[config.mk]
export PLATFORM = ihp-sg13g2
export DESIGN_NAME = dmem_port_arbiter_flat
export DESIGN_NICKNAME = d
export VERILOG_FILES = /design/src/rtl/dmem_port_arbiter_if.sv /design/src/rtl/dmem_port_arbiter.sv /design/src/flat_wrapper.sv
export SDC_FILE = /design/constraint.sdc
export NUM_CORES = 1
export LEC_CHECK = 0
export BUFFER_PORTS_ARGS = -buffer_cell sg13g2_buf_4
export CAP_MARGIN = 20
export CORE_ASPECT_RATIO = 1.5
export CORE_MARGIN = 20
export CORE_UTILIZATION = 45
export DETAILED_ROUTE_END_ITERATION = 6
export GPL_ROUTABILITY_DRIVEN = 0
export PLACE_DENSITY = 0.89
export RECOVER_POWER = 50
export SLEW_MARGIN = 40
export SYNTH_ARGS = -nofsm -noshare
export SYNTH_HDL_FRONTEND = slang
export SYNTH_SLANG_ARGS = --single-unit
[constraint.sdc]
create_clock -name clk -period 2.9 [get_ports clk]
set_input_delay 0.29 -clock clk [delete_from_list [all_inputs] [get_ports clk]]
set_output_delay 0.29 -clock clk [all_outputs]
set_load 0.005 [all_outputs]
[src/rtl/dmem_port_arbiter_if.sv]
// rtl/dmem_port_arbiter_if.sv - request/response and SRAM port bundle for dmem_port_arbiter
//
// Purpose: groups the two requester handshakes, the shared read-response
// path and the single SRAM port into one bundle.
// Modports:
//   master - requester/SRAM side: drives req_*, sram_rdata; sees ready, rsp_*, sram_*
//   slave  - arbiter side: the mirror image of master
// Signals:
//   req_valid/req_ready/req_we/req_lock [1:0], req_addr0/1 [12:0], req_wdata0/1 [31:0]
//   rsp_valid [1:0] (one-hot), rsp_rdata [31:0]
//   sram_en, sram_we, sram_addr [12:0], sram_wdata [31:0], sram_rdata [31:0]
interface dmem_port_arbiter_if;
   logic [1:0]  req_valid;
   logic [1:0]  req_ready;
   logic [1:0]  req_we;
   logic [1:0]  req_lock;
   logic [12:0] req_addr0;
   logic [12:0] req_addr1;
   logic [31:0] req_wdata0;
   logic [31:0] req_wdata1;
   logic [1:0]  rsp_valid;
   logic [31:0] rsp_rdata;
   logic        sram_en;
   logic        sram_we;
   logic [12:0] sram_addr;
   logic [31:0] sram_wdata;
   logic [31:0] sram_rdata;

   modport master (
      output req_valid, req_we, req_lock, req_addr0, req_addr1, req_wdata0, req_wdata1,
      output sram_rdata,
      input  req_ready, rsp_valid, rsp_rdata,
      input  sram_en, sram_we, sram_addr, sram_wdata
   );

   modport slave (
      input  req_valid, req_we, req_lock, req_addr0, req_addr1, req_wdata0, req_wdata1,
      input  sram_rdata,
      output req_ready, rsp_valid, rsp_rdata,
      output sram_en, sram_we, sram_addr, sram_wdata
   );
endinterface

[src/rtl/dmem_port_arbiter.sv]
// rtl/dmem_port_arbiter.sv - two-requester round-robin arbiter with locked bursts for one SRAM port
//
// Purpose: shares one port of the 8192x32 data SRAM between the host-load
// path (requester 0) and the compute load/store path (requester 1).
// Round-robin between unlocked requests; a requester may lock the port for
// consecutive beats, bounded by MAX_BURST while the other side is waiting.
// Read data is steered back to the requester that issued the read.
// Ports:
//   clk          - sole clock, shared with the SRAM
//   rst_n        - asynchronous active-low reset
//   bus          - dmem_port_arbiter_if.slave (requests, responses, SRAM port)
//   conflict_cnt - saturating count of cycles with a valid but ungranted requester
module dmem_port_arbiter #(
   parameter int unsigned MAX_BURST = 16
) (
   input  logic                      clk,
   input  logic                      rst_n,
   dmem_port_arbiter_if.slave        bus,
   output logic [15:0]               conflict_cnt
);

   typedef enum logic [1:0] {
      FREE = 2'd0,
      OWN0 = 2'd1,
      OWN1 = 2'd2
   } lock_state_t;

   localparam logic [7:0] BC_MAX = 8'(MAX_BURST);

   lock_state_t state;
   logic        lg;        // index granted on the most recent transfer
   logic [7:0]  bc;        // locked beats taken by the current owner
   logic [1:0]  rsp_tag;   // which requester the read in flight belongs to

   logic        owned;
   logic        own_idx;
   logic        keep_lock; // owner is granted this cycle
   logic [1:0]  gnt;
   logic        gidx;
   logic        xfer;

   always_comb begin
      owned     = (state != FREE);
      own_idx   = (state == OWN1);
      gnt       = 2'b00;
      keep_lock = 1'b0;
      if (owned && bus.req_valid[own_idx] &&
          !(bc == BC_MAX && bus.req_valid[~own_idx])) begin
         keep_lock    = 1'b1;
         gnt[own_idx] = 1'b1;
      end else if (owned && bus.req_valid[own_idx]) begin
         // Burst limit reached while the other side waits: hand it one beat.
         gnt[~own_idx] = 1'b1;
      end else begin
         // Unlocked, or the owner dropped valid and so releases this cycle.
         case (bus.req_valid)
            2'b01:   gnt = 2'b01;
            2'b10:   gnt = 2'b10;
            2'b11:   gnt = lg ? 2'b01 : 2'b10;
            default: gnt = 2'b00;
         endcase
      end
      // Nothing is accepted while reset is held.
      if (!rst_n) begin
         gnt       = 2'b00;
         keep_lock = 1'b0;
      end
   end

   assign gidx = gnt[1];
   assign xfer = |gnt;

   assign bus.req_ready  = gnt;
   assign bus.sram_en    = xfer;
   assign bus.sram_we    = xfer ? bus.req_we[gidx] : 1'b0;
   assign bus.sram_addr  = !xfer ? 13'd0 : (gidx ? bus.req_addr1 : bus.req_addr0);
   assign bus.sram_wdata = !xfer ? 32'd0 : (gidx ? bus.req_wdata1 : bus.req_wdata0);
   assign bus.rsp_valid  = rsp_tag;
   assign bus.rsp_rdata  = (|rsp_tag) ? bus.sram_rdata : 32'd0;

   always_ff @(posedge clk or negedge rst_n) begin
      if (!rst_n) begin
         state        <= FREE;
         bc           <= 8'd0;
         lg           <= 1'b1;
         rsp_tag      <= 2'b00;
         conflict_cnt <= 16'd0;
      end else begin
         rsp_tag <= gnt & ~bus.req_we;
         if (xfer) begin
            lg <= gidx;
         end
         if ((|(bus.req_valid & ~gnt)) && conflict_cnt != 16'hFFFF) begin
            conflict_cnt <= conflict_cnt + 16'd1;
         end
         if (keep_lock) begin
            if (bus.req_lock[own_idx]) begin
               if (bc != BC_MAX) begin
                  bc <= bc + 8'd1;
               end
            end else begin
               state <= FREE;
               bc    <= 8'd0;
            end
         end else if (xfer && bus.req_lock[gidx]) begin
            state <= gidx ? OWN1 : OWN0;
            bc    <= 8'd1;
         end else begin
            state <= FREE;
            bc    <= 8'd0;
         end
      end
   end

endmodule

[src/flat_wrapper.sv]
// flat-port wrapper written by rule: the top's interface ports become plain ports
module dmem_port_arbiter_flat 
#(
   parameter int unsigned MAX_BURST = 16
)
  (clk, rst_n, conflict_cnt, bus_req_valid, bus_req_we, bus_req_lock, bus_req_addr0, bus_req_addr1, bus_req_wdata0, bus_req_wdata1, bus_sram_rdata, bus_req_ready, bus_rsp_valid, bus_rsp_rdata, bus_sram_en, bus_sram_we, bus_sram_addr, bus_sram_wdata);
  dmem_port_arbiter_if bus_i ();
  input  logic clk;
  input  logic rst_n;
  output logic [15:0] conflict_cnt;
  input wire logic [$bits(bus_i.req_valid)-1:0] bus_req_valid;
  input wire logic [$bits(bus_i.req_we)-1:0] bus_req_we;
  input wire logic [$bits(bus_i.req_lock)-1:0] bus_req_lock;
  input wire logic [$bits(bus_i.req_addr0)-1:0] bus_req_addr0;
  input wire logic [$bits(bus_i.req_addr1)-1:0] bus_req_addr1;
  input wire logic [$bits(bus_i.req_wdata0)-1:0] bus_req_wdata0;
  input wire logic [$bits(bus_i.req_wdata1)-1:0] bus_req_wdata1;
  input wire logic [$bits(bus_i.sram_rdata)-1:0] bus_sram_rdata;
  output wire logic [$bits(bus_i.req_ready)-1:0] bus_req_ready;
  output wire logic [$bits(bus_i.rsp_valid)-1:0] bus_rsp_valid;
  output wire logic [$bits(bus_i.rsp_rdata)-1:0] bus_rsp_rdata;
  output wire logic [$bits(bus_i.sram_en)-1:0] bus_sram_en;
  output wire logic [$bits(bus_i.sram_we)-1:0] bus_sram_we;
  output wire logic [$bits(bus_i.sram_addr)-1:0] bus_sram_addr;
  output wire logic [$bits(bus_i.sram_wdata)-1:0] bus_sram_wdata;
  assign bus_i.req_valid = bus_req_valid;
  assign bus_i.req_we = bus_req_we;
  assign bus_i.req_lock = bus_req_lock;
  assign bus_i.req_addr0 = bus_req_addr0;
  assign bus_i.req_addr1 = bus_req_addr1;
  assign bus_i.req_wdata0 = bus_req_wdata0;
  assign bus_i.req_wdata1 = bus_req_wdata1;
  assign bus_i.sram_rdata = bus_sram_rdata;
  assign bus_req_ready = bus_i.req_ready;
  assign bus_rsp_valid = bus_i.rsp_valid;
  assign bus_rsp_rdata = bus_i.rsp_rdata;
  assign bus_sram_en = bus_i.sram_en;
  assign bus_sram_we = bus_i.sram_we;
  assign bus_sram_addr = bus_i.sram_addr;
  assign bus_sram_wdata = bus_i.sram_wdata;
  dmem_port_arbiter #(.MAX_BURST(MAX_BURST)) u_core (.clk(clk), .rst_n(rst_n), .bus(bus_i), .conflict_cnt(conflict_cnt));
endmodule
==> reports/results.tsv, run 1 <==
stage	metric	value	unit
sta	worst-margin pin slew	576	ps
clock_network	hold buffer count at CTS	0	
routing	uppermost layer routed	Metal4	
hold_path	worst hold path depth	2	
setup_path	cell repeated most along the worst path	buf_1	
sta	clock skew	2.64	ps
logic_synthesis	Ys Warns	1	
global_route	first-pass GRT wire length	25.1	mm
logic_synthesis	Syn Inst Count	303	
setup_path	crit end category	output pin	
run	max-cap violations	0	
clock_network	H-Tree Depth	3	
routing	Metal4 routed WL	451	um
setup_path	Buf/Inv on CP	4	
clock_network	TritonCTS clock tree	built	
logic_synthesis	Seq cells post-synth	29	
global_route	vias in the first global route	3138	
finish	fin nets	681	
sta	Final Hold Violating Endpoints	0	
global_route	Total GRT Usage	12.7	%
finish	Reg area	0.00142	mm2
sta	maximum clock rate	0.435	GHz
die	Core ar.	0.00898	mm2
power_and_ir_drop	LEAKAGE	0.157	uW
global_route	largest net degree at the start of global routing	9	
die	die height	160	um
setup_path	slowest stage delay, CP	220	ps
finish	ratio of cells with drive above 1 in the final layout	37.9	%
finish	Area growth syn-to-layout	80.1	%
routing	residual DRC count	0	
logic_synthesis	post-synthesis sequential area ratio	33.0	%
place	DP HPWL	15.7	mm
routing	Metal2 wire length	8.97	mm
die	die area	0.0191	mm2
die	num tapcells	0	
status	status	completed	
die	I/O pins	229	
setup_path	sequence of cells on the critical path	nor4_2 > and3_1 > a21oi_1 > o21ai_1 > buf_1 > buf_1 > buf_1 > a21o_1 > buf_4	
global_route	initial antenna violation count	0	
power_and_ir_drop	Gate power share	39.1	%
clock_network	CTS Buffer Depth	2	
power_and_ir_drop	switching share of power	24.6	%
setup_path	reg2reg end	u_core.conflict_cnt[10]	
die	initial cell density of the core	47.9	%
sta	Slew HR	77.0	%
sta	Slew Viols, Final	0	
place	Port Buffers	228	
clock_network	clock latency on the worst-skew pair	210	ps
routing	detailed-route wire length per cell	31.8	um
clock_network	clk slew on worst S/H paths	30	ps
routing	Vias	2963	
sta	max-fanout violation count	0	
power_and_ir_drop	PD cells	196	mW/mm2
logic_synthesis	Cell Area, Synth	0.00430	mm2
sta	Setup TNS Final	0	ps
logic_synthesis	distinct cell type count after synthesis	32	
sta	Final Critical Period	2300	ps
setup_path	Worst R2R Setup Slack	890	ps
clock_network	clock root cell	buf_4	
clock_network	clock sinks	29	
sta	RSZ-0062 raised after global routing	false	
power_and_ir_drop	sequential share of power	47.2	%
setup_path	critical path class	reg -> out	
setup_path	Startpoint Class	register	
setup_path	Req. time, crit path	2610	ps
setup_path	Crit Path Max Fanout	8	
clock_network	total CTS buffers	9	
logic_synthesis	Syn Area/Cell	14.2	um2
setup_path	CP max stage cell	dfrbpq_1	
hold_path	Hold Path End	u_core.bus.rsp_valid[0]	
hold_path	HP Start	bus_req_we[0]	
power_and_ir_drop	Clock power frac	13.7	%
setup_path	RR Startpoint	u_core.bc[5]	
sta	period utilisation layout	79.3	%
finish	Fillers	327	
setup_path	data arrival time of the critical path	2010	ps
power_and_ir_drop	Pint	1140	uW
power_and_ir_drop	switching pwr	374	uW
routing	final wirelength	17.5	mm
power_and_ir_drop	overall power	1520	uW
routing	Pre-Repair DR Iteration Count	4	
setup_path	critical path's top delay family	buffers and inverters	
clock_network	Post-CTS Setup Bufs	0	
finish	ant diodes	0	
routing	post-route ant nets	0	
power_and_ir_drop	Worst VDD drop	1470	uV
die	die width	120	um
hold_path	worst min-delay path class	in -> reg	
setup_path	R2R depth	7	
routing	drt first-iter violations	180	
logic_synthesis	Post-Syn Nets	433	
die	Row Count	30	
global_route	total grt overflow	0	
routing	Metal3 wire length	8.12	mm
sta	final count of negative-setup-slack endpoints	0	
clock_network	post_cts resized	0	
routing	Avg Vias per Cell	5.37	
finish	multi-input logic area	0.00259	mm2
-- placed cells by master, fill, tap and decap left out, types with 2 or more instances in the layout --
cell	synthesis	final
a21o_1	48	48
a21oi_1	6	6
a221oi_1	3	3
a22oi_1	4	4
and2_1	3	3
and3_1	2	2
and4_2	3	3
buf_1	13	32
buf_4	0	194
dfrbpq_1	29	29
dlygate4sd2_1	0	41
inv_1	12	15
mux2_1	3	3
nand2_1	13	13
nand2b_1	3	3
nand3_1	6	6
nand4_1	4	4
nor2_1	16	16
nor2b_1	83	84
nor3_1	2	2
nor3_2	9	9
nor4_1	2	2
o21ai_1	3	3
xnor2_1	6	6
xor2_1	14	14
-- power by group through the flow --
stage / Clock (uW) / Combinational (uW) / Sequential, uW
2_1_floorplan: 0 / 227 / 712
3_3_place_gp: 0 / 593 / 724
3_5_place_dp: 0 / 615 / 728
4_1_cts: 212 / 618 / 724
5_1_grt: 228 / 638 / 725
6_report: 208 / 593 / 716
-- metrics by stage --
stage | std cells | util, % | cell area (um2) | setup WS (ps) | hold slack (ps)
after floorplan | 303 | - | 4300 | 1460 | 272
after global routing | 552 | 86.2 | 7750 | 416 | 191
final | 552 | 86.2 | 7750 | 600 | 205
after global placement | 540 | 84.8 | 7620 | 874 | 279
after CTS | 552 | 86.4 | 7760 | 640 | 198
after detailed placement | 540 | 84.8 | 7620 | 821 | 294
-- cell usage after synthesis --
| master | instances | share of area [%] |
|---|---|---|
| nor2b_1 | 83 | 18 |
| a21o_1 | 48 | 14 |
| dfrbpq_1 | 29 | 33 |
| nor2_1 | 16 | 2.7 |
| xor2_1 | 14 | 4.7 |
| buf_1 | 13 | 2.2 |
| nand2_1 | 13 | 2.2 |
| inv_1 | 12 | 1.5 |
| nor3_2 | 9 | 3.4 |
| a21oi_1 | 6 | 1.3 |
| buf_2 | 6 | 1.3 |
| nand3_1 | 6 | 1.3 |
| xnor2_1 | 6 | 2.0 |
| a22oi_1 | 4 | 1.0 |
| nand4_1 | 4 | 1.0 |
| a221oi_1 | 3 | 1.0 |
| and2_1 | 3 | 0.63 |
| and4_2 | 3 | 1.1 |
| buf_8 | 3 | 1.6 |
| mux2_1 | 3 | 1.3 |
| nand2b_1 | 3 | 0.63 |
| o21ai_1 | 3 | 0.63 |
| and3_1 | 2 | 0.59 |
| nor3_1 | 2 | 0.42 |
| nor4_1 | 2 | 0.51 |
| and4_1 | 1 | 0.34 |
| nand3b_1 | 1 | 0.30 |
| nor2_2 | 1 | 0.25 |
| nor2b_2 | 1 | 0.30 |
| nor4_2 | 1 | 0.51 |
| or2_1 | 1 | 0.21 |
| or3_1 | 1 | 0.30 |
-- worst max-delay path by stage --
| stage | from | endpoint | cells past startpoint | slack, ps |
|---|---|---|---|---|
| 2_1_floorplan | bus_req_valid[0] | bus_sram_en | 8 | 1460 |
| 3_3_place_gp | bus_req_valid[1] | bus_sram_we | 12 | 870 |
| 3_5_place_dp | rst_n | u_core.conflict_cnt[10] | 8 | 820 |
| 4_1_cts | u_core.bc[5] | bus_sram_addr[8] | 9 | 640 |
| 5_1_grt | u_core.state[1] | bus_sram_wdata[5] | 10 | 420 |
| 6_report | u_core.bc[5] | bus_sram_addr[8] | 9 | 600 |
-- layout make-up --
cell class | instances | share of cell area (%)
multi-input cells | 240 | 33.5
flip-flops and latches | 29 | 18.3
inverters | 12 | 0.843
repair buffers | 259 | 45.5
clock buffers | 9 | 1.69
clock inverters | 3 | 0.211
-- registers in the layout (all words and copies together) (netlist names) --
name / flops
u_core.conflict_cnt: 16
u_core.state: 2
u_core.lg: 1
u_core.bc: 8
u_core.bus.rsp_valid: 2
-- routing by layer --
layer	global-route usage, %	up-vias
Metal1	-	1528
Metal2	31.4	1342
Metal3	20.5	93
Metal4	0	0
Metal5	0	-
-- cell families after synthesis --
| group | share of synthesized area (%) |
|---|---|
| buffers and inverters | 6.62 |
| xor gates and xnor gates | 6.75 |
| muxes | 1.27 |
| DFF | 33.0 |
| AOI/OAI and AO/OA | 18.1 |
| and+or+nand+nor | 34.2 |
(Power assumes the default switching activity.)
==> run 2, diff against run 1 <==
--- a/config.mk
+++ b/config.mk
@@ -9,10 +9,10 @@
 export CAP_MARGIN = 20
 export CORE_ASPECT_RATIO = 1.5
 export CORE_MARGIN = 20
-export CORE_UTILIZATION = 45
+export CORE_UTILIZATION = 38
 export DETAILED_ROUTE_END_ITERATION = 6
 export GPL_ROUTABILITY_DRIVEN = 0
-export PLACE_DENSITY = 0.89
+export PLACE_DENSITY = 0.8
 export RECOVER_POWER = 50
 export SLEW_MARGIN = 40
 export SYNTH_ARGS = -nofsm -noshare
==> constraint.sdc (replaced) <==
create_clock -name clk -period 2.1 [get_ports clk]
set_input_delay 0.21 -clock clk [delete_from_list [all_inputs] [get_ports clk]]
set_output_delay 0.21 -clock clk [all_outputs]
set_load 0.005 [all_outputs]
==> reports/results.tsv, run 2 (synthesis gave the netlist of run 1 again) <==
stage	metric	value	unit
sta	Final Critical Period	1920	ps
routing	detailed-route wire length per cell	29.2	um
setup_path	Crit Path Max Fanout	8	
global_route	Total GRT Usage	10.4	%
finish	Top Registers	u_core.conflict_cnt: 16 flops, u_core.bc: 8 flops	
sta	Slew Viols, Final	0	
place	post-placement cell area	0.00766	mm2
setup_path	cell repeated most along the worst path	buf_4	
finish	most common cell after layout, fill and taps aside	buf_4	
clock_network	post_cts resized	0	
global_route	total grt overflow	0	
status	status	completed	
clock_network	CTS Buffer Depth	2	
finish	Final Instance Count excl. Fillers	558	
sta	worst-margin pin slew	451	ps
setup_path	data arrival time of the critical path	1710	ps
clock_network	clock latency on the worst-skew pair	220	ps
setup_path	sequence of cells on the critical path	nor4_2 > and3_1 > a21oi_1 > o21ai_1 > buf_4 > buf_1 > a21o_1 > buf_4	
setup_path	critical path class	reg -> out	
global_route	first-pass GRT wire length	23.3	mm
clock_network	Post-CTS Setup Bufs	0	
place	Port Buffers	228	
finish	ratio of cells with drive above 1 in the final layout	38.5	%
global_route	vias in the first global route	2984	
finish	Finished Cell Area	0.00782	mm2
finish	Top reg by flops	u_core.conflict_cnt	
routing	drt first-iter violations	110	
setup_path	crit end category	output pin	
finish	Fillers	529	
place	DP HPWL	14.6	mm
clock_network	clk slew on worst S/H paths	40	ps
finish	Reg area	0.00142	mm2
die	Core ar.	0.0108	mm2
finish	fin nets	687	
routing	final wirelength	16.3	mm
global_route	initial antenna violation count	0	
power_and_ir_drop	LEAKAGE	0.255	uW
die	I/O pins	229	
sta	maximum clock rate	0.521	GHz
finish	multi-input logic area	0.00259	mm2
setup_path	Req. time, crit path	1890	ps
hold_path	worst min-delay path class	in -> reg	
sta	final count of negative-setup-slack endpoints	0	
routing	Avg Vias per Cell	5.09	
place	dpl cells	543	
finish	ant diodes	0	
finish	Area growth syn-to-layout	81.9	%
setup_path	slowest stage delay, CP	220	ps
finish	most frequent cells in the layout	buf_4, nor2b_1, a21o_1	
routing	Pre-Repair DR Iteration Count	4	
clock_network	TritonCTS clock tree	built	
die	num tapcells	0	
sta	Final Hold Violating Endpoints	0	
routing	Vias	2838	
clock_network	hold buffer count at CTS	0	
power_and_ir_drop	PD cells	268	mW/mm2
global_route	largest net degree at the start of global routing	9	
die	initial cell density of the core	39.9	%
clock_network	clock root cell	buf_4	
clock_network	H-Tree Depth	3	
die	die height	170	um
finish	max reg flops	16	
sta	clock skew	5.09	ps
setup_path	Startpoint Class	register	
power_and_ir_drop	overall power	2100	uW
routing	post-route ant nets	0	
sta	Setup TNS Final	0	ps
die	die area	0.0216	mm2
sta	RSZ-0062 raised after global routing	false	
run	max-cap violations	0	
die	die width	127	um
sta	period utilisation layout	91.5	%
setup_path	CP max stage cell	dfrbpq_1	
sta	Slew HR	82.0	%
sta	max-fanout violation count	0	
routing	residual DRC count	0	
clock_network	clock sinks	29	
power_and_ir_drop	Worst VDD drop	1930	uV
die	Row Count	33	
clock_network	total CTS buffers	9	
## run 2: cell types whose count changed in the layout (fill, tap and decap cells not counted), sizes merged
cell / delta
buf: +9
dlygate4sd2: -3
## run 2: where the power goes
part	internal, uW	switching, uW	total [uW]
clock	160	132	293
combinational	520	295	815
sequential	911	77.2	988
total	1590	504	2100
## run 2: cell type report
cell class | count | share of cell area [%]
clock buffer | 9 | 1.67
inverter | 12 | 0.835
timing repair buffer | 265 | 46.0
multi-input combinational | 240 | 33.2
sequential | 29 | 18.2
clock inverter | 3 | 0.209
## run 2: through the flow
stage                     hold WS, ps  setup WS, ps  utilization (%)
after floorplan                   263           742                -
after global placement            282           392             71.1
after detailed placement          287           384             71.1
after global routing             92.9          39.1             72.6
final                             112           179             72.6
after CTS                         103           130             72.4
## run 2: path summary, 6_finish.rpt
| check | from | endpoint | cells after the start | slack, ps |
|---|---|---|---|---|
| setup reg to reg | u_core.conflict_cnt[1] | u_core.conflict_cnt[3] | 7 | 390 |
| max in group asynchronous | rst_n | u_core.bc[4] | 3 | 1290 |
| hold reg to reg | u_core.conflict_cnt[11] | u_core.conflict_cnt[11] | 1 | 290 |
| min in group asynchronous | rst_n | u_core.conflict_cnt[15] | 1 | 290 |
| setup / recovery | u_core.bc[5] | bus_sram_wdata[4] | 8 | 180 |
| hold / removal | bus_req_we[1] | u_core.bus.rsp_valid[1] | 2 | 110 |
## run 2: metal layers
layer | GRT usage [%] | vias to the layer above | wire [um]
Metal5 | 0 | - | 0
Metal4 | 0.0874 | 0 | 251
Metal3 | 16.7 | 40 | 7560
Metal2 | 25.9 | 1258 | 8470
Metal1 | - | 1540 | -
## run 2: worst max-delay path: cells and delay by family (launching register included)
kind                   cells  cell delay, ps
flip-flops                 1             220
buffers and inverters      3             410
AND/OR/NAND/NOR            2             390
AO/OA/AOI/OAI              3             480
==> run 3, diff against run 2 <==
--- a/config.mk
+++ b/config.mk
@@ -9,10 +9,9 @@
 export CAP_MARGIN = 20
 export CORE_ASPECT_RATIO = 1.5
 export CORE_MARGIN = 20
-export CORE_UTILIZATION = 38
+export CORE_UTILIZATION = 30
 export DETAILED_ROUTE_END_ITERATION = 6
 export GPL_ROUTABILITY_DRIVEN = 0
-export PLACE_DENSITY = 0.8
 export RECOVER_POWER = 50
 export SLEW_MARGIN = 40
 export SYNTH_ARGS = -nofsm -noshare
==> reports/results.tsv, run 3 (synthesis gave the netlist of run 1 again) <==
stage	metric	value	unit
sta	final count of negative-setup-slack endpoints	0	
global_route	first-pass GRT wire length	24.0	mm
setup_path	slowest stage delay, CP	220	ps
sta	clock skew	3.28	ps
clock_network	total CTS buffers	9	
sta	Setup WS post-layout	188	ps
die	I/O pins	229	
routing	post-route ant nets	0	
place	pre-CTS setup slack	291	ps
finish	most common cell after layout, fill and taps aside	buf_4	
sta	Setup TNS Final	0	ps
global_route	initial antenna violation count	0	
routing	Vias	2869	
status	status	completed	
sta	worst-margin pin slew	222	ps
power_and_ir_drop	PD cells	288	mW/mm2
clock_network	TritonCTS clock tree	built	
die	Row Count	38	
sta	Slew HR	91.2	%
setup_path	Crit Path Max Fanout	8	
power_and_ir_drop	Worst VDD drop	3100	uV
finish	Top Registers	u_core.conflict_cnt: 16 flops, u_core.bc: 8 flops	
routing	Metal3 wire length	7.65	mm
hold_path	worst min-delay path class	in -> reg	
sta	maximum clock rate	0.523	GHz
die	die area	0.0257	mm2
finish	Reg area	0.00142	mm2
finish	max reg flops	16	
finish	multi-input logic area	0.00260	mm2
finish	Area growth syn-to-layout	83.8	%
setup_path	critical path's top delay family	buffers and inverters	
setup_path	Startpoint Class	register	
clock_network	clock latency on the worst-skew pair	170	ps
die	die width	138	um
sta	Final Critical Period	1910	ps
clock_network	clk slew on worst S/H paths	20	ps
power_and_ir_drop	LEAKAGE	0.448	uW
sta	max-fanout violation count	0	
global_route	vias in the first global route	3092	
setup_path	CP max stage cell	dfrbpq_1	
routing	Metal2 wire length	8.78	mm
finish	Fillers	806	
finish	ratio of cells with drive above 1 in the final layout	38.8	%
die	initial cell density of the core	30.7	%
finish	Top reg by flops	u_core.conflict_cnt	
finish	ant diodes	0	
die	die height	187	um
routing	Avg Vias per Cell	5.13	
finish	fin util	56.5	%
sta	period utilisation layout	91.0	%
routing	Pre-Repair DR Iteration Count	4	
routing	Metal4 routed WL	144	um
power_and_ir_drop	overall power	2270	uW
routing	detailed-route wire length per cell	29.6	um
clock_network	H-Tree Depth	3	
setup_path	Worst R2R Setup Slack	390	ps
place	DP HPWL	14.9	mm
sta	Slew Viols, Final	0	
sta	Final Hold Violating Endpoints	0	
finish	fin nets	688	
setup_path	Req. time, crit path	1890	ps
clock_network	clock sinks	29	
die	Core ar.	0.0140	mm2
clock_network	clock root cell	buf_8	
sta	RSZ-0062 raised after global routing	false	
global_route	largest net degree at the start of global routing	9	
run	max-cap violations	0	
setup_path	crit end category	output pin	
routing	drt first-iter violations	111	
setup_path	cell repeated most along the worst path	buf_1	
setup_path	Buf/Inv on CP	4	
clock_network	CTS Buffer Depth	2	
global_route	Total GRT Usage	8.95	%
setup_path	sequence of cells on the critical path	nor4_2 > and3_1 > a21oi_2 > o21ai_1 > buf_2 > buf_1 > buf_1 > a21o_1 > buf_4	
finish	most frequent cells in the layout	buf_4, nor2b_1, a21o_1	
global_route	total grt overflow	0	
place	Port Buffers	228	
setup_path	critical path class	reg -> out	
routing	final wirelength	16.6	mm
routing	residual DRC count	0	
setup_path	data arrival time of the critical path	1700	ps
die	num tapcells	0	
==> run 3: changes by cell type in the layout (fill, tap and decap cells not counted), moves of 3 or more <==
cell           previous run  this run
buf_2                     0         6
buf_1                    36        33
dlygate4sd2_1            38        41
buf_4                   199       186
buf_8                     1         9
==> run 3: repair_timing <==
item,CTS,global route
hold buffers,0,0
setup buffers,0,2
gates resized for setup,0,1
setup endpoints to repair,0,11
endpoints found under the hold margin,0,0
==> run 3: path summary, 6_finish.rpt <==
kind,from,endpoint,cells past startpoint
worst max-delay path,u_core.bc[5],bus_sram_wdata[23],9
worst min-delay path,bus_req_we[0],u_core.bus.rsp_valid[0],2
worst max register to register,u_core.conflict_cnt[1],u_core.conflict_cnt[3],7
worst min register to register,u_core.conflict_cnt[7],u_core.conflict_cnt[7],1
max in group asynchronous,rst_n,u_core.bus.rsp_valid[0],4
min in group asynchronous,rst_n,u_core.bc[5],1
==> run 3: per-layer routing <==
layer	GRT usage [%]	vias to the layer above	part of all wire [%]
Metal5	0	-	0
Metal4	0	0	0.87
Metal3	14.1	35	46
Metal2	23.0	1291	53
Metal1	-	1543	-
==> run 3: power by group <==
group          switching, uW  total (uW)  internal, uW
Sequential              72.2         985           913
Clock                    157         475           317
Combinational            297         815           517
==> run 3: per-stage QoR <==
stage,instance area (um2),hold WS (ps),instances
final,7900,175,559
after global routing,7900,165,559
after CTS,7890,167,557
after detailed placement,7660,284,545
after global placement,7650,287,544
after floorplan,4300,263,303
==> run 3: final cells by class <==
| cell class | count | share of cell area, % |
|---|---|---|
| Timing Repair Buffer | 266 | 45.4 |
| Multi-Input combinational cell | 240 | 32.9 |
| Sequential cell | 29 | 18.0 |
| Clock buffer | 9 | 2.69 |
| Inverter | 12 | 0.826 |
| Clock inverter | 3 | 0.207 |
